==> config.mk <==
export PLATFORM = asap7
export DESIGN_NAME = fp_mul_iter
export DESIGN_NICKNAME = d
export VERILOG_FILES = /design/src/rtl/fp_mul_iter.sv
export SDC_FILE = /design/constraint.sdc
export NUM_CORES = 1
export LEC_CHECK = 0
export ABC_AREA = 0
export BUFFER_PORTS_ARGS = -buffer_cell BUFx2_ASAP7_75t_R
export CAP_MARGIN = 40
export CORE_UTILIZATION = 50
export CORNER = BC
export CTS_CLUSTER_SIZE = 40
export DETAILED_ROUTE_END_ITERATION = 16
export PLACE_DENSITY = 0.72
export SETUP_SLACK_MARGIN = 5.0
export SYNTH_ARGS = -nofsm -noshare
export SYNTH_HDL_FRONTEND = slang
export SYNTH_SLANG_ARGS = --single-unit
==> constraint.sdc <==
# times in ps, capacitances in fF
create_clock -name clk -period 870 [get_ports clk]
set_input_delay 174 -clock clk [delete_from_list [all_inputs] [get_ports clk]]
set_output_delay 174 -clock clk [all_outputs]
set_load 0.5 [all_outputs]
==> src/rtl/fp_mul_iter.sv <==
// rtl/fp_mul_iter.sv - multi-cycle IEEE-754-style multiplier, radix-2 shift-add, RNE, flush-to-zero
// Special operands resolve at accept; normal operands iterate in MUL, then round once in NORM.
module fp_mul_iter #(
    parameter int  E_WIDTH = 8,
    parameter int  F_WIDTH = 23,
    localparam int W       = 1 + E_WIDTH + F_WIDTH
) (
    input  logic         clk,
    input  logic         rst,
    input  logic         in_valid,
    output logic         in_ready,
    input  logic [W-1:0] para1,
    input  logic [W-1:0] para2,
    output logic         out_valid,
    input  logic         out_ready,
    output logic [W-1:0] out,
    output logic         overflow,
    output logic         underflow,
    output logic         invalid
);
    localparam int E_BIAS = 2 ** (E_WIDTH - 1) - 1;
    localparam int SW     = F_WIDTH + 1;
    localparam int PW     = 2 * SW;
    localparam int CW     = $clog2(F_WIDTH + 1);
    localparam int EW     = E_WIDTH + 2;

    localparam logic [EW-1:0] BIAS_X = EW'(E_BIAS);
    localparam logic [EW-1:0] E_MAX  = EW'(2 ** E_WIDTH - 1);
    localparam logic [W-1:0]  QNAN   = {1'b0, {E_WIDTH{1'b1}}, 1'b1, {(F_WIDTH-1){1'b0}}};

    typedef enum logic [1:0] {IDLE, MUL, NORM, DONE} state_t;

    state_t          state_q;
    logic            sign_q;
    logic [EW-1:0]   exp_q;
    logic [PW-1:0]   acc_q;
    logic [PW-1:0]   mcand_q;
    logic [SW-1:0]   mplier_q;
    logic [CW-1:0]   cnt_q;
    logic [W-1:0]    out_q;
    logic            ovf_q;
    logic            unf_q;
    logic            inv_q;

    logic                sign_a, sign_b;
    logic [E_WIDTH-1:0]  exp_a, exp_b;
    logic [F_WIDTH-1:0]  frac_a, frac_b;
    logic                a_nan, b_nan, a_inf, b_inf, a_zero, b_zero;
    logic                sp_nan, sp_inf, sp_zero;

    assign {sign_a, exp_a, frac_a} = para1;
    assign {sign_b, exp_b, frac_b} = para2;

    assign a_zero  = ~|exp_a;
    assign b_zero  = ~|exp_b;
    assign a_nan   = (&exp_a) && (|frac_a);
    assign b_nan   = (&exp_b) && (|frac_b);
    assign a_inf   = (&exp_a) && ~|frac_a;
    assign b_inf   = (&exp_b) && ~|frac_b;
    assign sp_nan  = a_nan || b_nan || (a_inf && b_zero) || (b_inf && a_zero);
    assign sp_inf  = a_inf || b_inf;
    assign sp_zero = a_zero || b_zero;

    // One shared adder: MUL accumulates through it, NORM folds in the final (hidden-bit) iteration.
    logic [PW-1:0]      prod_d;
    logic [PW-1:0]      shifted_d;
    logic               norm_d, guard_d, sticky_d, inc_d, carry_d;
    logic [SW:0]        rnd_d;
    logic [F_WIDTH-1:0] frac_d;
    logic [EW-1:0]      e_d;
    logic               ovf_d, unf_d;

    assign prod_d    = acc_q + (mplier_q[0] ? mcand_q : '0);
    assign norm_d    = prod_d[PW-1];
    assign shifted_d = norm_d ? prod_d : (prod_d << 1);
    assign guard_d   = shifted_d[F_WIDTH];
    assign sticky_d  = |shifted_d[F_WIDTH-1:0];
    assign inc_d     = guard_d && (sticky_d || shifted_d[F_WIDTH+1]);
    assign rnd_d     = {1'b0, shifted_d[PW-1 -: SW]} + {{SW{1'b0}}, inc_d};
    assign carry_d   = rnd_d[SW];
    assign frac_d    = carry_d ? rnd_d[F_WIDTH:1] : rnd_d[F_WIDTH-1:0];
    assign e_d       = exp_q + {{(EW-1){1'b0}}, norm_d} + {{(EW-1){1'b0}}, carry_d};
    assign ovf_d     = $signed(e_d) >= $signed(E_MAX);
    assign unf_d     = e_d[EW-1] || (e_d == '0);

    always_ff @(posedge clk) begin
        if (rst) begin
            state_q  <= IDLE;
            sign_q   <= 1'b0;
            exp_q    <= '0;
            acc_q    <= '0;
            mcand_q  <= '0;
            mplier_q <= '0;
            cnt_q    <= '0;
            out_q    <= '0;
            ovf_q    <= 1'b0;
            unf_q    <= 1'b0;
            inv_q    <= 1'b0;
        end else begin
            case (state_q)
                IDLE: if (in_valid) begin
                    sign_q   <= sign_a ^ sign_b;
                    exp_q    <= {2'b00, exp_a} + {2'b00, exp_b} - BIAS_X;
                    acc_q    <= '0;
                    mcand_q  <= {{SW{1'b0}}, 1'b1, frac_a};
                    mplier_q <= {1'b1, frac_b};
                    cnt_q    <= CW'(F_WIDTH);
                    if (sp_nan) begin
                        out_q   <= QNAN;
                        {ovf_q, unf_q, inv_q} <= 3'b001;
                        state_q <= DONE;
                    end else if (sp_inf) begin
                        out_q   <= {sign_a ^ sign_b, {E_WIDTH{1'b1}}, {F_WIDTH{1'b0}}};
                        {ovf_q, unf_q, inv_q} <= 3'b000;
                        state_q <= DONE;
                    end else if (sp_zero) begin
                        out_q   <= {sign_a ^ sign_b, {(W-1){1'b0}}};
                        {ovf_q, unf_q, inv_q} <= 3'b000;
                        state_q <= DONE;
                    end else begin
                        state_q <= MUL;
                    end
                end
                // F_WIDTH iterations here; the last one completes inside NORM via prod_d.
                MUL: begin
                    acc_q    <= prod_d;
                    mcand_q  <= mcand_q << 1;
                    mplier_q <= mplier_q >> 1;
                    cnt_q    <= cnt_q - CW'(1);
                    if (cnt_q == CW'(1)) state_q <= NORM;
                end
                NORM: begin
                    if (ovf_d) begin
                        out_q <= {sign_q, {E_WIDTH{1'b1}}, {F_WIDTH{1'b0}}};
                        {ovf_q, unf_q, inv_q} <= 3'b100;
                    end else if (unf_d) begin
                        out_q <= {sign_q, {(W-1){1'b0}}};
                        {ovf_q, unf_q, inv_q} <= 3'b010;
                    end else begin
                        out_q <= {sign_q, e_d[E_WIDTH-1:0], frac_d};
                        {ovf_q, unf_q, inv_q} <= 3'b000;
                    end
                    state_q <= DONE;
                end
                DONE: if (out_ready) state_q <= IDLE;
                default: state_q <= IDLE;
            endcase
        end
    end

    assign in_ready  = (state_q == IDLE);
    assign out_valid = (state_q == DONE);
    assign out       = out_q;
    assign overflow  = ovf_q;
    assign underflow = unf_q;
    assign invalid   = inv_q;
endmodule

==> asap7_excerpts/config.mk <==
# Excerpt of asap7/config.mk
# The design's config.mk overrides what is set with ?=.
export DONT_USE_CELLS          = *x1p*_ASAP7* *xp*_ASAP7*
export DONT_USE_CELLS          += SDF* ICG*
export IO_PLACER_H             ?= M4
export IO_PLACER_V             ?= M5
export PLACE_DENSITY ?= 0.60
export MIN_ROUTING_LAYER       ?= M2
export MIN_CLK_ROUTING_LAYER   ?= M4
export MAX_ROUTING_LAYER       ?= M7
==> asap7_excerpts/tech.lef <==
# Excerpt of asap7/lef/asap7_tech_1x_201209.lef
LAYER M2
  TYPE ROUTING ;
  DIRECTION HORIZONTAL ;
  WIDTH 0.018 ;
  PITCH 0.045 0.036 ;
END M2
LAYER M3
  TYPE ROUTING ;
  DIRECTION VERTICAL ;
  PITCH 0.036 ;
  WIDTH 0.018 ;
END M3
LAYER M4
  TYPE ROUTING ;
  DIRECTION HORIZONTAL ;
  PITCH 0.048 ;
  WIDTH 0.024 ;
END M4
LAYER M5
  TYPE ROUTING ;
  DIRECTION VERTICAL ;
  PITCH 0.048 ;
  WIDTH 0.024 ;
END M5
LAYER M6
  TYPE ROUTING ;
  DIRECTION HORIZONTAL ;
  PITCH 0.064 ;
  WIDTH 0.032 ;
END M6
LAYER M7
  TYPE ROUTING ;
  DIRECTION VERTICAL ;
  PITCH 0.064 ;
  WIDTH 0.032 ;
  TYPE ROUTING ;
  DIRECTION VERTICAL ;
END M7
# Excerpt of asap7/lef/asap7sc7p5t_28_R_1x_220121a.lef
SITE asap7sc7p5t
  CLASS CORE ;
  SIZE 0.054 BY 0.270 ;
END asap7sc7p5t
==> asap7_excerpts/setRC.tcl <==
# Excerpt of asap7/setRC.tcl
# kohm/um and fF/um, for estimates until the routed wires are extracted.
set_layer_rc -layer M2 -resistance 4.62311E-02 -capacitance 1.84542E-01
set_layer_rc -layer M3 -resistance 3.63251E-02 -capacitance 1.53955E-01
set_layer_rc -layer M4 -resistance 2.03083E-02 -capacitance 1.89434E-01
set_layer_rc -layer M5 -resistance 1.93005E-02 -capacitance 1.71593E-01
set_layer_rc -layer M6 -resistance 1.18619E-02 -capacitance 1.76146E-01
set_layer_rc -layer M7 -resistance 1.25311E-02 -capacitance 1.47030E-01
set_wire_rc -signal -resistance 3.23151E-02 -capacitance 1.73323E-01
set_wire_rc -clock -resistance 5.13971E-02 -capacitance 1.44549E-01
==> asap7_excerpts/cells.lib <==
/* An excerpt, not the whole library; the values are those that the flow read. It holds, for a
   selection of cell families, the type with the most total area after synthesis of run 1. It also
   covers part of the worst setup path after layout of run 1. Some of that path's arcs have their
   delay table, in full. Where several tables fit an arc's edges, the slowest sets its delay; tables
   that set no delay on this path are left out. The other tables are samples, cut to their first
   index points. Units and nominal conditions, the same in each file, are given once. Other cells,
   attributes and tables are omitted. */
/* asap7/lib/NLDM/asap7sc7p5t_AO_RVT_FF_nldm_211120.lib.gz */
library (asap7sc7p5t_AO_RVT_FF_nldm_211120) {
  delay_model : table_lookup;
  capacitive_load_unit (1,ff);
  leakage_power_unit : "1pW";
  time_unit : "1ps";
  voltage_unit : "1V";
  nom_temperature : 0;
  nom_voltage : 0.77;
  operating_conditions (PVT_0P77V_0C) {
    process : 1;
    temperature : 0;
    voltage : 0.77;
  }
  lu_table_template (delay_template_7x7_x1) {
    variable_1 : input_net_transition;
    variable_2 : total_output_net_capacitance;
  }
  cell (AO21x1_ASAP7_75t_R) {
    area : 0.08748;
    pin (Y) {
      direction : output;
      function : "(A1 * A2) + (B)";
      timing () {
        related_pin : "B";
        timing_sense : positive_unate;
        timing_type : combinational;
        when : "(!A1 * A2)";
        cell_rise (delay_template_7x7_x1) {
          index_1 ("5, 10, 20, 40, 80, 160, 320");
          index_2 ("0.72, 1.44, 2.88, 5.76, 11.52, 23.04, 46.08");
          values ( \
            "10.343, 12.4777, 16.3956, 24.0208, 39.1377, 69.298, 129.574", \
            "11.8318, 13.9384, 17.8686, 25.4949, 40.6422, 70.8095, 131.094", \
            "13.9533, 16.1035, 20.0729, 27.7224, 42.8609, 73.0289, 133.312", \
            "16.7949, 18.9545, 22.9151, 30.5959, 45.7958, 75.9679, 136.258", \
            "20.3276, 22.5761, 26.5879, 34.2678, 49.4493, 79.7124, 140.036", \
            "24.4726, 26.9243, 31.0385, 38.7229, 53.9251, 84.197, 144.622", \
            "28.6874, 31.5124, 35.9731, 43.7917, 58.9716, 89.3005, 149.705" \
          );
        }
      }
    }
    pin (A1) {
      direction : input;
      capacitance : 0.620008;
    }
    pin (A2) {
      direction : input;
      capacitance : 0.634173;
    }
    pin (B) {
      direction : input;
      capacitance : 0.634463;
    }
  }
}
/* asap7/lib/NLDM/asap7sc7p5t_INVBUF_RVT_FF_nldm_220122.lib.gz */
library (asap7sc7p5t_INVBUF_RVT_FF_nldm_211120) {
  cell (BUFx2_ASAP7_75t_R) {
    area : 0.0729;
    leakage_power () {
      value : 86.9786;
    }
    pin (Y) {
      direction : output;
      function : "A";
    }
    pin (A) {
      direction : input;
      capacitance : 0.577042;
    }
  }
}
/* asap7/lib/NLDM/asap7sc7p5t_OA_RVT_FF_nldm_211120.lib.gz */
library (asap7sc7p5t_OA_RVT_FF_nldm_211120) {
  cell (OAI22x1_ASAP7_75t_R) {
    area : 0.1458;
    leakage_power () {
      value : 120.078;
    }
    pin (Y) {
      direction : output;
      function : "(!A1 * !A2) + (!B1 * !B2)";
    }
    pin (A1) {
      direction : input;
      capacitance : 1.19764;
    }
    pin (A2) {
      direction : input;
      capacitance : 1.33519;
    }
    pin (B1) {
      direction : input;
      capacitance : 1.10439;
    }
    pin (B2) {
      direction : input;
      capacitance : 1.24926;
    }
  }
}
/* asap7/lib/NLDM/asap7sc7p5t_SIMPLE_RVT_FF_nldm_211120.lib.gz */
library (asap7sc7p5t_SIMPLE_RVT_FF_nldm_250407) {
  lu_table_template (delay_template_7x7) {
    variable_1 : input_net_transition;
    variable_2 : total_output_net_capacitance;
  }
  cell (AND2x2_ASAP7_75t_R) {
    area : 0.08748;
    cell_leakage_power : 91.3895;
    leakage_power () {
      value : 91.3895;
    }
    pin (Y) {
      direction : output;
      function : "(A * B)";
    }
    pin (A) {
      direction : input;
      capacitance : 0.565527;
    }
    pin (B) {
      direction : input;
      capacitance : 0.577011;
    }
  }
  cell (AND3x1_ASAP7_75t_R) {
    area : 0.08748;
    pin (Y) {
      direction : output;
      function : "(A * B * C)";
      timing () {
        related_pin : "C";
        timing_sense : positive_unate;
        timing_type : combinational;
        cell_fall (delay_template_7x7) {
          index_1 ("5, 10, 20, 40, 80, 160, 320");
          index_2 ("0.72, 1.44, 2.88, 5.76, 11.52, 23.04, 46.08");
          values ( \
            "11.4215, 13.3751, 16.9057, 23.6723, 37.0274, 63.6743, 116.904", \
            "13.1027, 15.0537, 18.5917, 25.3606, 38.7264, 65.3638, 118.613", \
            "15.9746, 17.9579, 21.5274, 28.2997, 41.6746, 68.3109, 121.508", \
            "20.0091, 22.0642, 25.6933, 32.5355, 45.9396, 72.5796, 125.792", \
            "25.5281, 27.711, 31.4229, 38.2771, 51.6962, 78.3985, 131.616", \
            "33.1798, 35.5966, 39.5165, 46.4319, 59.8208, 86.5019, 139.816", \
            "44.1841, 46.9954, 51.2825, 58.402, 71.8316, 98.5371, 151.861" \
          );
        }
      }
    }
    pin (A) {
      direction : input;
      capacitance : 0.653322;
    }
    pin (B) {
      direction : input;
      capacitance : 0.612447;
    }
    pin (C) {
      direction : input;
      capacitance : 0.645417;
    }
  }
  cell (NAND2x1_ASAP7_75t_R) {
    area : 0.08748;
    pin (Y) {
      direction : output;
      function : "(!A) + (!B)";
      timing () {
        related_pin : "A";
        timing_sense : negative_unate;
        timing_type : combinational;
        cell_rise (delay_template_7x7) {
          index_1 ("5, 10, 20, 40, 80, 160, 320");
          index_2 ("0.72, 1.44, 2.88, 5.76, 11.52, 23.04, 46.08");
          values ( \
            "7.75494, 9.7572, 13.6493, 21.2951, 36.4812, 66.7706, 127.311", \
            "9.39398, 11.4082, 15.3268, 23.0008, 38.2052, 68.507, 129.047", \
            "12.2943, 14.6909, 18.764, 26.4519, 41.6977, 72.0438, 132.584", \
            "16.4925, 19.5726, 24.8797, 33.49, 48.736, 79.0879, 139.679", \
            "22.6271, 26.6672, 33.6571, 44.9163, 62.784, 93.2773, 153.858", \
            "31.9254, 37.2873, 46.4897, 61.2265, 84.8613, 121.191, 182.38", \
            "47.13, 54.009, 65.6682, 85.2453, 116.418, 164.373, 238.201" \
          );
        }
      }
    }
    pin (A) {
      direction : input;
      capacitance : 1.07898;
    }
    pin (B) {
      direction : input;
      capacitance : 1.08055;
    }
  }
  cell (XNOR2x2_ASAP7_75t_R) {
    area : 0.16038;
    cell_leakage_power : 154.365;
    leakage_power () {
      value : 154.365;
    }
    pin (Y) {
      direction : output;
      function : "(A * B) + (!A * !B)";
    }
    pin (A) {
      direction : input;
      capacitance : 1.08224;
    }
    pin (B) {
      direction : input;
      capacitance : 1.01434;
    }
  }
}
/* asap7/lib/NLDM/asap7sc7p5t_SEQ_RVT_FF_nldm_220123.lib */
library (asap7sc7p5t_SEQ_RVT_FF_nldm_220123) {
  power_lut_template (passive_power_template_7x1) {
    variable_1 : input_transition_time;
  }
  cell (DFFHQNx1_ASAP7_75t_R) {
    area : 0.2916;
    leakage_power () {
      value : 150.698;
    }
    pin (QN) {
      direction : output;
      function : "IQN";
    }
    pin (CLK) {
      direction : input;
      capacitance : 0.52201;
      internal_power () {
        when : "(!D * !QN)";
        fall_power (passive_power_template_7x1) {
          index_1 ("5, 10");
          values ( \
            "0.729938, 0.724046" \
          );
        }
      }
    }
    pin (D) {
      direction : input;
      capacitance : 0.62135;
    }
    ff (IQN,IQNN) {
      clocked_on : "CLK";
      next_state : "!D";
    }
  }
}
# [Word level (Yosys, flattened, before mapping)]
# Cells that the tools add are included.
[word_totals] reg_bits=173 inputBits=68
[op_classes] bitwise=1 n_mux=37 n_addsub=7 order_cmp=1 eq_ne=8 reduce_logical=33
[ops] cell="48-bit 2-to-1 mux" n=4
[ops] cell="48-bit case mux with 2 select lines" n=2
[ops] cell="32-bit 2-to-1 mux" n=4
[ops] cell="23-bit OR reduction" n=3
[ops] cell="32-bit case mux with 2 select lines" n=1
[ops] cell="31-bit 2-to-1 mux" n=2
[ops] cell="48-bit adder" n=1
[ops] cell="24-bit case mux with 2 select lines" n=1
[ops] cell="24-bit by 1-bit adder with 25-bit output" n=1
[ops] cell="24-bit 2-to-1 mux" n=1
[ops] cell="23-bit 2-to-1 mux" n=1
[ops] cell="10-bit by 1-bit adder with 10-bit output" n=2
[ops] cell="8-bit AND reduction" n=2
[ops] cell="8-bit OR reduction" n=2
[ops] cell="2-bit 2-to-1 mux" n=6
[ops] cell="10-bit by 9-bit greater-or-equal comparator with 1-bit output, second input constant" n=1
[ops] cell="10-bit zero test" n=1
[ops] cell="5-bit case mux with 2 select lines" n=1
[ops] cell="9-bit by 7-bit subtractor with 10-bit output, second input constant" n=1
[ops] cell="8-bit by 8-bit adder with 9-bit output" n=1
[ops] cell="1-bit 2-to-1 mux" n=9
[ops] cell="2-bit case mux with 4 select lines" n=1
[ops] cell="1-bit logical AND" n=7
[ops] cell="1-bit logical OR" n=7
[ops] cell="15 further kinds" n=25

# [Logic depth before layout (Yosys ltp)]
# Gate-level depths: netlist of run 1.
[logic_depth] depth_word=13 mapped_depth=37 depth_no_buf=30

# [Least setup slack after synthesis of run 1]
# No wires, ideal clock.
[synth_timing] path_kind="register to register" startpoint="reg mplier_q[0]" endpoint="reg out_q[22], in the netlist out[22]" synth_period_minus_slack_ps=848.2 stages_incl_launch_ff=38 required_ps=859.7 slack_ps=21.8 arrival_time_ps=837.9 cell_sequence="DFFHQNx1 BUFx6f BUFx12f BUFx12f BUFx6f BUFx4f BUFx3 BUFx2 NOR2x1 FAx1 NOR2x1 MAJx2 AO21x1 AO21x1 AO221x1 NAND3x1 AOI21x1 OR5x1 [... 2 more ...] OR4x1 OR4x1 OR3x1 FAx1 INVx1 OR3x1 OR3x1 XNOR2x2 AND3x1 AND4x1 OA21x2 AO21x1 BUFx2 NOR2x1 AND3x1 AND2x2 OA31x2 OR4x1"
[synth_between] elab_chain_cells=13
[synth_lines] element="from (decl)" line="38" rtl="logic [SW-1:0] mplier_q;"
[synth_lines] element="from (signal assigned)" line="106" rtl="mplier_q <= {1'b1, frac_b};"
[synth_lines] element="from (signal assigned)" line="128" rtl="mplier_q <= mplier_q >> 1;"
[synth_lines] element="48-bit 2-to-1 mux (*)" line="73" rtl="assign prod_d = acc_q + (mplier_q[0] ? mcand_q : '0);"
[synth_lines] element="48-bit adder (*)" line="73"
[synth_lines] element="parallel branches: the longest is 9 deep, another holds 24-bit by 1-bit adder with 25-bit output"
[synth_lines] element="31-bit 2-to-1 mux (*)" line="133" rtl="if (ovf_d) begin"
[synth_lines] element="32-bit case mux with 2 select lines (*)" line="100" rtl="case (state_q)"
[synth_lines] element="to (signal assigned)" line="134" rtl="out_q <= {sign_q, {E_WIDTH{1'b1}}, {F_WIDTH{1'b0}}};"
[synth_lines] element="to (signal assigned)" line="137" rtl="out_q <= {sign_q, {(W-1){1'b0}}};"
[synth_lines] element="to (signal assigned)" line="140" rtl="out_q <= {sign_q, e_d[E_WIDTH-1:0], frac_d};"
[synth_lines] element="to (decl)" line="40" rtl="logic [W-1:0] out_q;"
# Mark *: on every way between the ends.
# A chain may end at the register's enable or synchronous reset.

# [Worst setup path in the final report of run 1]
# Ends and elaborated chain as after synthesis.

# [Use of the excerpt's cells after synthesis of run 1]
[synth_cell_usage] cell_type="DFFHQNx1" n=173 total_area_um2=50.447
[synth_cell_usage] cell_type="AND2x2" n=151 total_area_um2=13.209
[synth_cell_usage] cell_type="XNOR2x2" n=81 total_area_um2=12.991
[synth_cell_usage] cell_type="BUFx2" n=146 total_area_um2=10.643
[synth_cell_usage] cell_type="OAI22x1" n=72 total_area_um2=10.498
[synth_cell_usage] cell_type="AO21x1" n=119 total_area_um2=10.410
[synth_cell_usage] cell_type="NAND2x1" n=109 total_area_um2=9.535
[synth_cell_usage] cell_type="AND3x1" n=65 total_area_um2=5.686
[synth_cell_usage] cell_type="other types (40)" n=897 total_area_um2=102.002
[synth_cell_usage] cell_type="all cells" n=1813 total_area_um2=225.421

# [Cell delays on the worst setup path of the routed design of run 1]
# With extracted wires. A load is pins plus wire; the timer also models wire resistance, so a delay can differ from the table's value at that load.
[layout_path_start] path_kind="register to register" launch_clock_arrival_ps=66.0
[layout_path_arcs] cell_type="DFFHQNx3" arc="CLK to QN" edge_in_out="rise to fall" wire_delay_in_ps=0.0 input_transition_ps=14.1 load_fF=9.34 arc_delay_ps=62.0
[layout_path_arcs] cell_type="BUFx6f" arc="A to Y" edge_in_out="fall to fall" wire_delay_in_ps=0.4 input_transition_ps=35.8 load_fF=10.68 arc_delay_ps=22.7
[layout_path_arcs] cell_type="BUFx6f" arc="A to Y" edge_in_out="fall to fall" wire_delay_in_ps=3.4 input_transition_ps=18.1 load_fF=22.24 arc_delay_ps=20.8
[layout_path_arcs] cell_type="OR2x2" arc="B to Y" edge_in_out="fall to fall" wire_delay_in_ps=7.6 input_transition_ps=34.2 load_fF=2.11 arc_delay_ps=25.1
[layout_path_arcs] cell_type="XOR2x2" arc="B to Y" edge_in_out="fall to fall" wire_delay_in_ps=0.1 input_transition_ps=10.5 load_fF=3.33 arc_delay_ps=23.2
[layout_path_arcs] cell_type="NAND2x1" arc="A to Y" edge_in_out="fall to rise" wire_delay_in_ps=0.3 input_transition_ps=14.2 load_fF=1.97 arc_delay_ps=14.2
[layout_path_arcs] cell_type="OAI22x1" arc="B1 to Y" edge_in_out="rise to fall" wire_delay_in_ps=0.2 input_transition_ps=17.9 load_fF=0.77 arc_delay_ps=9.8
[layout_path_arcs] cell_type="AO21x1" arc="A2 to Y" edge_in_out="fall to fall" wire_delay_in_ps=0.1 input_transition_ps=15.6 load_fF=9.80 arc_delay_ps=36.9
[layout_path_arcs] cell_type="AO211x2" arc="A2 to Y" edge_in_out="fall to fall" wire_delay_in_ps=3.4 input_transition_ps=56.0 load_fF=1.75 arc_delay_ps=24.4
[layout_path_arcs] cell_type="AO221x2" arc="C to Y" edge_in_out="fall to fall" wire_delay_in_ps=0.2 input_transition_ps=9.5 load_fF=4.56 arc_delay_ps=32.2
[layout_path_arcs] cell_type="AND3x1" arc="C to Y" edge_in_out="fall to fall" wire_delay_in_ps=0.4 input_transition_ps=19.2 load_fF=2.76 arc_delay_ps=20.9
[layout_path_arcs] cell_type="BUFx3" arc="A to Y" edge_in_out="fall to fall" wire_delay_in_ps=0.1 input_transition_ps=16.5 load_fF=27.44 arc_delay_ps=32.0
[layout_path_arcs] cell_type="[... 7 more ...]"
[layout_path_arcs] cell_type="OR3x1" arc="C to Y" edge_in_out="fall to fall" wire_delay_in_ps=0.1 input_transition_ps=13.1 load_fF=4.00 arc_delay_ps=30.8
[layout_path_arcs] cell_type="OR3x1" arc="C to Y" edge_in_out="fall to fall" wire_delay_in_ps=0.2 input_transition_ps=25.4 load_fF=3.49 arc_delay_ps=31.3
[layout_path_arcs] cell_type="XNOR2x2" arc="B to Y" edge_in_out="fall to rise" wire_delay_in_ps=0.3 input_transition_ps=23.0 load_fF=1.69 arc_delay_ps=25.3
[layout_path_arcs] cell_type="AND3x1" arc="A to Y" edge_in_out="rise to rise" wire_delay_in_ps=0.1 input_transition_ps=10.0 load_fF=1.55 arc_delay_ps=20.2
[layout_path_arcs] cell_type="AND4x1" arc="D to Y" edge_in_out="rise to rise" wire_delay_in_ps=0.2 input_transition_ps=14.1 load_fF=0.72 arc_delay_ps=22.6
[layout_path_arcs] cell_type="OA21x2" arc="A2 to Y" edge_in_out="rise to rise" wire_delay_in_ps=0.1 input_transition_ps=10.7 load_fF=0.66 arc_delay_ps=15.4
[layout_path_arcs] cell_type="AO21x1" arc="B to Y" edge_in_out="rise to rise" wire_delay_in_ps=0.0 input_transition_ps=6.8 load_fF=6.60 arc_delay_ps=26.3
[layout_path_arcs] cell_type="NOR2x1" arc="B to Y" edge_in_out="rise to fall" wire_delay_in_ps=1.0 input_transition_ps=43.8 load_fF=7.02 arc_delay_ps=31.8
[layout_path_arcs] cell_type="AND3x2" arc="B to Y" edge_in_out="fall to fall" wire_delay_in_ps=1.0 input_transition_ps=53.0 load_fF=9.46 arc_delay_ps=33.6
[layout_path_arcs] cell_type="AND2x2" arc="A to Y" edge_in_out="fall to fall" wire_delay_in_ps=0.9 input_transition_ps=30.0 load_fF=0.60 arc_delay_ps=21.1
[layout_path_arcs] cell_type="OA31x2" arc="B1 to Y" edge_in_out="fall to fall" wire_delay_in_ps=0.0 input_transition_ps=6.6 load_fF=0.72 arc_delay_ps=18.1
[layout_path_arcs] cell_type="OR4x1" arc="B to Y" edge_in_out="fall to fall" wire_delay_in_ps=0.1 input_transition_ps=7.7 load_fF=0.68 arc_delay_ps=24.1
[layout_path_end] arrival_time_ps=910.5 required_ps=934.0 slack_ps=23.5

==> results of run 1 <==
## final timing paths
path / startpoint / end / depth (start not counted)
hold / removal: mplier_q[6]$_SDFFE_PP0P_ / mplier_q[6]$_SDFFE_PP0P_ / 1
hold reg to reg: mplier_q[6]$_SDFFE_PP0P_ / mplier_q[6]$_SDFFE_PP0P_ / 1
setup reg to reg: mplier_q[0]$_SDFFE_PP0P_ / out[22]$_SDFFE_PP0P_ / 30
setup / recovery: mplier_q[0]$_SDFFE_PP0P_ / out[22]$_SDFFE_PP0P_ / 30
## critical path: cells and delay by family (launching register included)
family                   cells  cell delay, ps
AND/OR/NAND/NOR             15             406
AO/OA/AOI/OAI                8             183
XOR/XNOR                     2              48
flip-flops                   1              62
adder cells (fa/ha/maj)      1              27
buffers and inverters        4              86
## cell usage in the layout (no fill, tap or decap), drive strengths merged, types with 6 or more instances in the layout
master	count
OR2	50
AO211	11
NOR2	100
XOR2	58
AND4	24
AND5	12
OAI21	29
NAND3	6
OR4	21
OA21	48
AO221	17
AOI21	26
AOI221	6
NAND2	109
OR5	9
AO22	6
AND3	65
AOI211	54
DFFHQN	173
BUF	148
AO31	23
AO32	55
AND2	151
XNOR2	84
NOR3	13
OAI22	72
OR3	42
INV	136
FA	8
MAJ	24
OA211	86
AO21	120
## registers in the layout, summed over array words and instances, names as in the netlist
name       flops
acc_q         48
cnt_q          5
exp_q         10
invalid        1
mcand_q       48
mplier_q      24
out           32
overflow       1
sign_q         1
state_q        2
underflow      1
## kinds of logic after synthesis
kind of cell | after synthesis | share of synthesized area, %
AND/OR/NAND/NOR | 602 | 24.6
adder cells (fa/ha/maj) | 32 | 2.12
AO/OA/AOI/OAI | 564 | 32.2
XOR/XNOR | 142 | 10.1
buffers and inverters | 300 | 8.56
flip-flops | 173 | 22.4
## power groups by stage
stage	Sequential, mW	Combinational, mW	Clock [mW]
3_3_place_gp	0.371	0.219	0
4_1_cts	0.362	0.225	0.307
5_1_grt	0.364	0.236	0.317
3_5_place_dp	0.372	0.225	0
6_report	0.362	0.227	0.304
2_1_floorplan	0.351	0.226	0
## layer usage
layer / GRT usage [%] / vias up / part of all wire (%)
M1: - / 6365 / -
M2: 25.0 / 9261 / 39
M3: 22.3 / 935 / 50
M4: 2.49 / 129 / 8.2
M5: 2.45 / 2 / 2.7
M6: 0 / 0 / 0
M7: 0 / - / 0
## through the flow
step	area (um2)	total power [mW]	setup WS, ps	util [%]	hold slack [ps]
finish	233	0.893	23.5	52.4	39.9
global route	233	0.916	9.21	52.4	41.2
CTS	233	0.894	28.1	52.4	40.1
detailed placement	227	0.596	24.4	50.9	39.4
global placement	226	0.590	33.9	50.7	39.3
floorplan	225	0.577	21.8	-	38.2
## what timing repair did
action / in CTS / in global routing
endpoints found under the setup margin: 0 / 1
hold buffers: 0 / 0
resized for setup: 0 / 1
## cell type report
type                       instances  area [um2]
sequential                       173        50.5
clock buffer                      26        5.37
clock inverter                     6        1.27
fill                            2219         212
timing repair buffer             122        10.1
inverter                         133        5.88
multi-input combinational       1340         156
tap                              156        4.55
==> summary.md, run 1 <==
| Metric | Value |
|---|---|
| Run status | `complete, no violations` |
| Crit path max fanout | `26` |
| Pin count of the biggest net entering global routing | `87` |
| TritonCTS clock tree | `built` |
| Vias per cell | `8.53` |
| Final Skew | `5.59 ps` |
| LEAKAGE | `153 nW` |
| Final Setup Violations | `0` |
| Worst Setup Start Kind | `flip-flop` |
| First-pass GRT wire length | `7560 um` |
| CP Capture Type | `flip-flop` |
| M2 WL | `1870 um` |
| Synth cell types | `48` |
| DR WL/cell | `2.48 um` |
| Period utilisation layout | `97.3%` |
| Final Non-Filler Cells | `1,956` |
| Vias post-DR | `16,700` |
| Clk pin slew, worst setup/hold paths | `14 ps` |
| Hold Vio Cnt, Final | `0` |
| Syn Std Cell Area | `225 um2` |
| Die H | `23.2 um` |
| Crit-path most repeated cell | `OR3x1` |
| Critical-path top delay cell | `DFFHQNx3` |
| Hold WC Path Type | `flip-flop to flip-flop` |
| Final Wtd Congestion | `0.609` |
| CP max stage delay | `62 ps` |
| Number of global-route vias before repair | `14,800` |
| Total negative setup slack | `0 ps` |
| Core Footprint | `446 um2` |
| Area leader, netlist | `DFFHQNx1` |
| Synthesis Warnings | `1` |
| Die Wd | `23.2 um` |
| M3 routed wirelength | `2440 um` |
| M4 WL | `397 um` |
| RSZ-0062 raised after global routing | `false` |
| Tightest Pin Transition | `287 ps` |
| Max_slew headroom | `10.2%` |
| Cell-internal power | `608 uW` |
| H-tree depth | `4` |
| Clock power frac | `34.1%` |
| Cells after synthesis | `1,813` |
| Synthesis-stage register bit count | `173` |
| Antenna Violating Nets Remaining | `0` |
| Skew-Pair Late Insertion Delay | `68 ps` |
| Post-CTS Setup Bufs | `0` |
| Max-slew violations | `0` |
| Starting density of the core | `50.6%` |
| Fmax | `1180 MHz` |
| Clk buf depth | `2` |
| Placed instance count | `1,924` |
| Syn Area/Cell | `0.124 um2` |
| Fin crit period | `847 ps` |
| Worst EP arrival | `911 ps` |
| Seq/Total Area, Yosys | `22.4%` |
| Dpl hpwl | `3720 um` |
| Post-synth top cells | `173 x DFFHQNx1, 151 x AND2x2, 146 x BUFx2` |
| Final net count | `1,863` |
| Switch share | `31.9%` |
| P_sw | `285 uW` |
| Reg power frac | `40.6%` |
| Area Growth Syn to Fin | `3.56%` |
| Drt pass-1 iters | `5` |
| GRT Total Usage | `10.8%` |
| CTS root buf | `BUFx4` |
| # DRC | `0` |
| Post-synth top area share | `22.4%` |
| Max-cap viol count | `0` |
| Synth Flop Type | `DFFHQNx1` |
| Drt initial violations | `436` |
| Final WL | `4840 um` |
| Clock sinks | `173` |
| Boundary Pins | `105` |
| Type of the worst setup path | `flip-flop to flip-flop` |
| PD cells | `3830 nW/um2` |
| Die ar. | `540 um2` |
| Total gr overflow | `0` |
| Async set-reset flop share out of synthesis | `0%` |
| Top post-synthesis cells by area | `DFFHQNx1 22%, AND2x2 5.9%, XNOR2x2 5.8%, BUFx2 4.7%, OAI22x1 4.7%` |
| Row count | `78` |
| Share of post-route cells with drive strength above 1 | `39.3%` |
| Req. time, crit path | `934 ps` |
| Gate power share | `25.4%` |
| Diodes inserted | `0` |
| Count leader, synth | `DFFHQNx1` |
| Max VDD drop | `0.00278 V` |
| Syn nets | `1,889` |
| Port bufs | `104` |
| Flop2flop setup slack | `23 ps` |
| Total CTS buffers | `17` |
No activity file was read; power rests on OpenSTA's default activity.
==> inputs of run 2 (changes only) <==
CORE_MARGIN = 2   (was not set)
CTS_BUF_LIST = BUFx16f_ASAP7_75t_R   (was not set)
PLACE_DENSITY = 0.77   (was 0.72)
==> summary.md, run 2 (same netlist as run 1, synthesis figures left out) <==
| Metric | Value |
|---|---|
| Die ar. | `637 um2 (+18%)` |
| RSZ-0062 raised after global routing | `false` |
| Area Growth Syn to Fin | `4.86%` |
| Final net count | `1,865 (+0.11%)` |
| GRT Total Usage | `9.05% (-1.7 points)` |
| CP max stage delay | `69 ps (+7 ps)` |
| Type of the worst setup path | `flip-flop to flip-flop` |
| Dpl cell area | `227 um2 (+0.19%)` |
| Dpl ws | `22.9 ps (-1.54 ps)` |
| Reg power frac | `37.9% (-2.7 points)` |
| Antenna Violating Nets Remaining | `0 (unchanged)` |
| Crit path from | `mplier_q[0]$_SDFFE_PP0P_` |
| Placed instance count | `1,925 (+0.052%)` |
| DR WL/cell | `2.54 um (+2.4%)` |
| Final instance area | `236 um2 (+1.2%)` |
| Max VDD drop | `0.00200 V (-28%)` |
| Boundary Pins | `105 (unchanged)` |
| Final Skew | `11.4 ps (+5.82 ps)` |
| LEAKAGE | `155 nW (+1.6%)` |
| P_sw | `322 uW (+13%)` |
| Pin count of the biggest net entering global routing | `84 (-3.4%)` |
| Final Wtd Congestion | `0.617 (+1.3%)` |
| H-tree depth | `4 (unchanged)` |
| Final Worst Setup Slack | `25.2 ps (+1.76 ps)` |
| Core Footprint | `446 um2 (unchanged)` |
| Final Setup Violations | `0 (unchanged)` |
| Reg-to-Reg Start | `mplier_q[0]$_SDFFE_PP0P_` |
| Worst Setup Start Kind | `flip-flop` |
| Total gr overflow | `0 (unchanged)` |
| Post-CTS sizing | `0 (unchanged)` |
| TritonCTS clock tree | `built` |
| Period utilisation layout | `97.1% (-0.20 points)` |
| Hold Vio Cnt, Final | `0 (unchanged)` |
| Reg2Reg Depth | `30 (unchanged)` |
| First-pass GRT wire length | `7700 um (+1.9%)` |
| Drt pass-1 iters | `4 (-1)` |
| Diodes inserted | `0 (unchanged)` |
| Worst EP arrival | `893 ps (-17 ps)` |
| PD cells | `4060 nW/um2 (+6.2%)` |
| Clk buf depth | `2 (unchanged)` |
| Number of global-route vias before repair | `14,800 (+0.11%)` |
| Tightest Pin Transition | `268 ps (-19.2 ps)` |
| End point of the critical path | `out[22]$_SDFFE_PP0P_` |
| Max-slew violations | `0 (unchanged)` |
| Clk pin slew, worst setup/hold paths | `12 ps (-2 ps)` |
| Fmax | `1180 MHz (+0.21%)` |
| Drt initial violations | `409 (-6.2%)` |
| Worst R2R End | `out[22]$_SDFFE_PP0P_` |
| Hold WC Path Type | `flip-flop to flip-flop` |
| Vias per cell | `8.53 (about the same)` |
| Most common cell after layout, fill and taps aside | `DFFHQNx1` |
| Clock power frac | `38.3% (+4.2 points)` |
| Crit path max fanout | `23 (-12%)` |
| Fin crit period | `845 ps (-1.76 ps)` |
| Critical-path top delay cell | `DFFHQNx3` |
| Clock sinks | `173 (unchanged)` |
| Final Non-Filler Cells | `1,958 (+0.10%)` |
| Max-cap viol count | `0 (unchanged)` |
| Flop2flop setup slack | `25 ps (+2 ps)` |
| Cell-internal power | `639 uW (+5.1%)` |
| Share of post-route cells with drive strength above 1 | `39.3% (about the same)` |
| Row count | `78 (unchanged)` |
| Run status | `complete, no violations` |
| Total negative setup slack | `0 ps (unchanged)` |
| # DRC | `0 (unchanged)` |
| Skew-Pair Late Insertion Delay | `55 ps (-13 ps)` |
| Gate power share | `23.8% (-1.6 points)` |
| Die H | `25.2 um (+8.6%)` |
| Switch share | `33.5% (+1.5 points)` |
| Starting density of the core | `50.6% (unchanged)` |
| Req. time, crit path | `919 ps (-15 ps)` |
| CP Capture Type | `flip-flop` |
| Port bufs | `104 (unchanged)` |
| Final WL | `4970 um (+2.5%)` |
| Dpl hpwl | `3790 um (+1.9%)` |
| Commonest cells after routing, fill and taps aside | `172 x DFFHQNx1, 150 x AND2x2, 130 x INVx1, 118 x AO21x1, 108 x NAND2x1` |
| CTS root buf | `BUFx16f` |
| Die Wd | `25.2 um (+8.6%)` |
| Total CTS buffers | `17 (unchanged)` |
| Crit-path most repeated cell | `OR4x1` |
| Max_slew headroom | `16.2% (+6.0 points)` |
| Vias post-DR | `16,700 (+0.084%)` |
[run 2: cell count changes in the layout (fill, tap and decap cells not counted), sizes merged]
cell     change
INV          +4
CKINVDC      +4
BUF          -6
[run 2: what timing repair did]
action / CTS / global route
setup buffers: 0 / 1
hold buffers: 0 / 0
endpoints found under the setup margin: 0 / 1
[run 2: power by group through the flow]
stage	registers, mW	logic, mW	clock network (mW)
floorplan	0.351	0.226	0
global placement	0.373	0.219	0
detailed placement	0.373	0.225	0
CTS	0.364	0.226	0.370
global route	0.365	0.237	0.380
finish	0.364	0.229	0.368
[run 2: layout make-up]
cell class	count	area, um2
flip-flops and latches	173	50.5
clock buffers	18	5.77
inverters	133	5.88
fillers	2131	209
well taps	156	4.55
clock inverters	14	3.21
multi-input cells	1340	156
repair buffers	124	10.7
[run 2: stage by stage]
stage	hold slack (ps)	util [%]	total power [mW]
finish	39.5	53.0	0.960
global route	40.5	53.0	0.983
CTS	40.0	53.0	0.960
detailed placement	39.3	51.0	0.598
global placement	39.4	50.7	0.592
floorplan	38.2	-	0.577
[run 2: worst min path at each step]
stage          depth (start not counted)                       from  slack [ps]                         to
3_5_place_dp                           1  mplier_q[13]$_SDFFE_PP0P_          39  mplier_q[13]$_SDFFE_PP0P_
5_1_grt                                1   mplier_q[6]$_SDFFE_PP0P_          40   mplier_q[6]$_SDFFE_PP0P_
4_1_cts                                1  mplier_q[13]$_SDFFE_PP0P_          40  mplier_q[13]$_SDFFE_PP0P_
2_1_floorplan                          1  mplier_q[10]$_SDFFE_PP0P_          38  mplier_q[10]$_SDFFE_PP0P_
6_report                               1  mplier_q[14]$_SDFFE_PP0P_          39  mplier_q[14]$_SDFFE_PP0P_
3_3_place_gp                           1   mplier_q[2]$_SDFFE_PP0P_          39   mplier_q[2]$_SDFFE_PP0P_
[run 2: critical path: cells and delay by family, from the launching register on]
kind	cells	cell delay (ps)
adders and majority gates	1	27
buffers and inverters	5	84
xor gates and xnor gates	1	25
AOI/OAI and AO/OA	8	184
and+or+nand+nor	15	427
DFF	1	69
[run 2: per-layer routing]
metal / part of all wire, % / wire length (um) / vias to the layer above / global-route usage (%)
M1: - / - / 6372 / -
M2: 37 / 1820 / 9225 / 20.2
M3: 53 / 2610 / 963 / 19.4
M4: 8.2 / 409 / 140 / 2.07
M5: 2.4 / 120 / 6 / 1.87
M6: 0.020 / 1 / 0 / 0
M7: 0 / 0 / - / 0
==> inputs of run 3 (changes only) <==
ABC_AREA = 1   (was 0)
CAP_MARGIN = 20   (was 40)
REMOVE_ABC_BUFFERS = 1   (was not set)
==> summary.md, run 3 <==
| Metric | Value |
|---|---|
| Hold Vio Cnt, Final | `0 (unchanged)` |
| Starting density of the core | `50.6% (about the same)` |
| CTS hold repair buffers | `0 (unchanged)` |
| Req. time, crit path | `902 ps (-16 ps)` |
| Fill cells | `2,253 (+5.7%)` |
| Final core utilization | `54.0% (+0.93 points)` |
| Skew-Pair Late Insertion Delay | `65 ps (+10 ps)` |
| Total CTS buffers | `17 (unchanged)` |
| Area Growth Syn to Fin | `6.71%` |
| CTS root buf | `BUFx16f` |
| Share of post-route cells with drive strength above 1 | `27.4% (-12 points)` |
| First-pass GRT wire length | `7480 um (-2.8%)` |
| H-tree depth | `4 (unchanged)` |
| Boundary Pins | `105 (unchanged)` |
| End point of the critical path | `out[5]$_SDFFE_PP0P_` |
| Die ar. | `623 um2 (-2.2%)` |
| Run status | `complete, no violations` |
| Worst hold slack | `37.0 ps (-2.51 ps)` |
| CP max stage delay | `45 ps (-24 ps)` |
| Syn Area/Cell | `0.112 um2 (-10%)` |
| Die H | `25.0 um (-1.1%)` |
| Syn Std Cell Area | `220 um2 (-2.6%)` |
| Post-synth top area share | `23.0% (+0.59 points)` |
| CP Capture Type | `flip-flop` |
| Total negative setup slack | `0 ps (unchanged)` |
| Placed instance count | `2,156 (+12%)` |
| Clk buf depth | `2 (unchanged)` |
| Worst R2R End | `out[5]$_SDFFE_PP0P_` |
| Clock power frac | `29.4% (-8.9 points)` |
| Post-CTS sizing | `0 (unchanged)` |
| Port bufs | `104 (unchanged)` |
| Final Skew | `21.4 ps (+10.0 ps)` |
| Tightest Pin Transition | `212 ps (-56.4 ps)` |
| Diodes inserted | `0 (unchanged)` |
| Most common cell after layout, fill and taps aside | `INVx1` |
| Crit path max fanout | `26 (+13%)` |
| Post-CTS Setup Bufs | `0 (unchanged)` |
| Max VDD drop | `0.00244 V (+22%)` |
| DR WL/cell | `2.14 um (-16%)` |
| Seq/Total Area, Yosys | `23.0% (+0.59 points)` |
| Pin count of the biggest net entering global routing | `91 (+8.3%)` |
| Core Footprint | `434 um2 (-2.5%)` |
| Drt pass-1 iters | `4 (unchanged)` |
| Switch share | `36.8% (+3.3 points)` |
| GRT Total Usage | `9.13% (+0.081 points)` |
| Top post-synthesis cells by area | `DFFHQNx1 23%, NOR2x1 9.1%, NAND2x1 8.2%, AOI21x1 7.2%, XOR2x2 6.6%` |
| Max-slew violations | `0 (unchanged)` |
| Clock sinks | `173 (unchanged)` |
| TritonCTS clock tree | `built` |
| Area leader, netlist | `DFFHQNx1` |
| Max-cap viol count | `0 (unchanged)` |
| Gate power share | `36.7% (+13 points)` |
| Fin crit period | `818 ps (-27.2 ps)` |
| Die Wd | `25.0 um (-1.1%)` |
| Synth cell types | `41 (-15%)` |
| Number of global-route vias before repair | `15,000 (+1.3%)` |
| Final WL | `4690 um (-5.6%)` |
| Final Setup Violations | `0 (unchanged)` |
| Worst EP arrival | `850 ps (-44 ps)` |
| Cell-internal power | `772 uW (+21%)` |
| Max_slew headroom | `33.8% (+18 points)` |
| Async set-reset flop share out of synthesis | `0% (unchanged)` |
| Clk pin slew, worst setup/hold paths | `11 ps (about the same)` |
| Synthesis-stage register bit count | `173 (unchanged)` |
| Reg power frac | `33.9% (-4.0 points)` |
| Vias post-DR | `16,300 (-2.6%)` |
| Reg2Reg Depth | `33 (+10%)` |
| Drt initial violations | `373 (-8.8%)` |
| RSZ-0062 raised after global routing | `false` |
| Total gr overflow | `0 (unchanged)` |
| Crit path from | `mplier_q[0]$_SDFFE_PP0P_` |
| Cells after synthesis | `1,965 (+8.4%)` |
| Final Non-Filler Cells | `2,188 (+12%)` |
| Final Wtd Congestion | `0.620 (+0.54%)` |
| Reg-to-Reg Start | `mplier_q[0]$_SDFFE_PP0P_` |
| Commonest cells after routing, fill and taps aside | `297 x INVx1, 228 x NOR2x1, 207 x NAND2x1, 172 x DFFHQNx1, 152 x AO21x1` |
| Vias per cell | `7.44 (-13%)` |
| # DRC | `0 (unchanged)` |
| Final net count | `2,098 (+12%)` |
| PD cells | `5210 nW/um2 (+28%)` |
| Antenna Violating Nets Remaining | `0 (unchanged)` |
| Hold WC Path Type | `flip-flop to flip-flop` |
| Fmax | `1220 MHz (+3.3%)` |
| Synthesis Warnings | `1 (unchanged)` |
| Final Total Pwr | `1.22 mW (+27%)` |
| Critical-path top delay cell | `DFFHQNx2` |
| Synth Flop Type | `DFFHQNx1` |
| Period utilisation layout | `94.0% (-3.1 points)` |
| Flop2flop setup slack | `52 ps (+27 ps)` |
| Post-synth top cells | `299 x INVx1, 228 x NOR2x1, 207 x NAND2x1` |
| Dpl hpwl | `3700 um (-2.4%)` |
| Type of the worst setup path | `flip-flop to flip-flop` |
| Count leader, synth | `INVx1` |
| P_sw | `449 uW (+40%)` |
| Crit-path most repeated cell | `NOR2x1` |
| Row count | `77 (-1.3%)` |
| LEAKAGE | `155 nW (-0.11%)` |
| Worst Setup Start Kind | `flip-flop` |
[run 3: cell types whose count changed in the layout (fill, tap and decap cells not counted), moves of 52 or more]
cell	change
XNOR2x2	-69
OA211x2	-57
OAI22x1	-68
OAI21x1	+67
INVx1	+167
NOR2x1	+131
AOI21x1	+110
AOI211x1	-52
NAND2x1	+99
[run 3: final cells by class]
type	count	area [um2]	area share [%]
multi-input cells	1405	149	63.4
flip-flops and latches	173	50.5	21.5
inverters	306	13.5	5.78
repair buffers	119	9.30	3.97
clock buffers	19	6.09	2.60
well taps	154	4.49	1.92
clock inverters	12	1.84	0.784
[run 3: how the worst min path moves through the flow]
stage                                startpoint               endpoint  slack [ps]  cells after the start
after floorplan           exp_q[3]$_SDFFE_PP0P_  exp_q[3]$_SDFFE_PP0P_          35                      1
after global placement    exp_q[6]$_SDFFE_PP0P_  exp_q[6]$_SDFFE_PP0P_          36                      1
after detailed placement  exp_q[5]$_SDFFE_PP0P_  exp_q[5]$_SDFFE_PP0P_          37                      1
after CTS                 exp_q[5]$_SDFFE_PP0P_  exp_q[5]$_SDFFE_PP0P_          37                      1
after global routing      exp_q[5]$_SDFFE_PP0P_  exp_q[5]$_SDFFE_PP0P_          39                      1
final                     exp_q[5]$_SDFFE_PP0P_  exp_q[5]$_SDFFE_PP0P_          37                      1
[run 3: kinds of logic after synthesis]
kind of cell	share of synthesized area (%)
AO/OA/AOI/OAI	28.0
XOR/XNOR	7.45
adder cells (fa/ha/maj)	0.743
buffers and inverters	9.35
flip-flops	23.0
AND/OR/NAND/NOR	31.5
[run 3: per-layer routing]
layer  GRT usage (%)  up-vias  wire (um)  part of all wire [%]
M7                 0        -          0                     0
M4              2.61       96        442                   9.4
M2              21.1     8820       1790                    38
M3              18.8      860       2350                    50
M1                 -     6498          -                     -
M5              1.70        0         98                   2.1
M6                 0        0          0                     0
[run 3: power groups by stage]
stage | clock, mW | combinational [mW] | sequential [mW]
floorplan | 0 | 0.369 | 0.444
global placement | 0 | 0.439 | 0.423
detailed placement | 0 | 0.443 | 0.424
CTS | 0.358 | 0.444 | 0.415
global route | 0.371 | 0.468 | 0.417
finish | 0.359 | 0.449 | 0.414
[run 3: metrics by stage]
step           instance area, um2  setup slack, ps
6_report                      234             52.4
5_1_grt                       234             37.5
4_1_cts                       234             74.2
3_5_place_dp                  226             88.0
3_3_place_gp                  226              100
2_1_floorplan                 213            -64.5
[run 3: critical path, delay by kind of cell, from the launching register on]
family / cells / cell delay, ps
and+or+nand+nor: 19 / 410
AOI/OAI and AO/OA: 8 / 141
buffers and inverters: 4 / 80
DFF: 1 / 45
xor gates and xnor gates: 1 / 37
adders and majority gates: 1 / 27
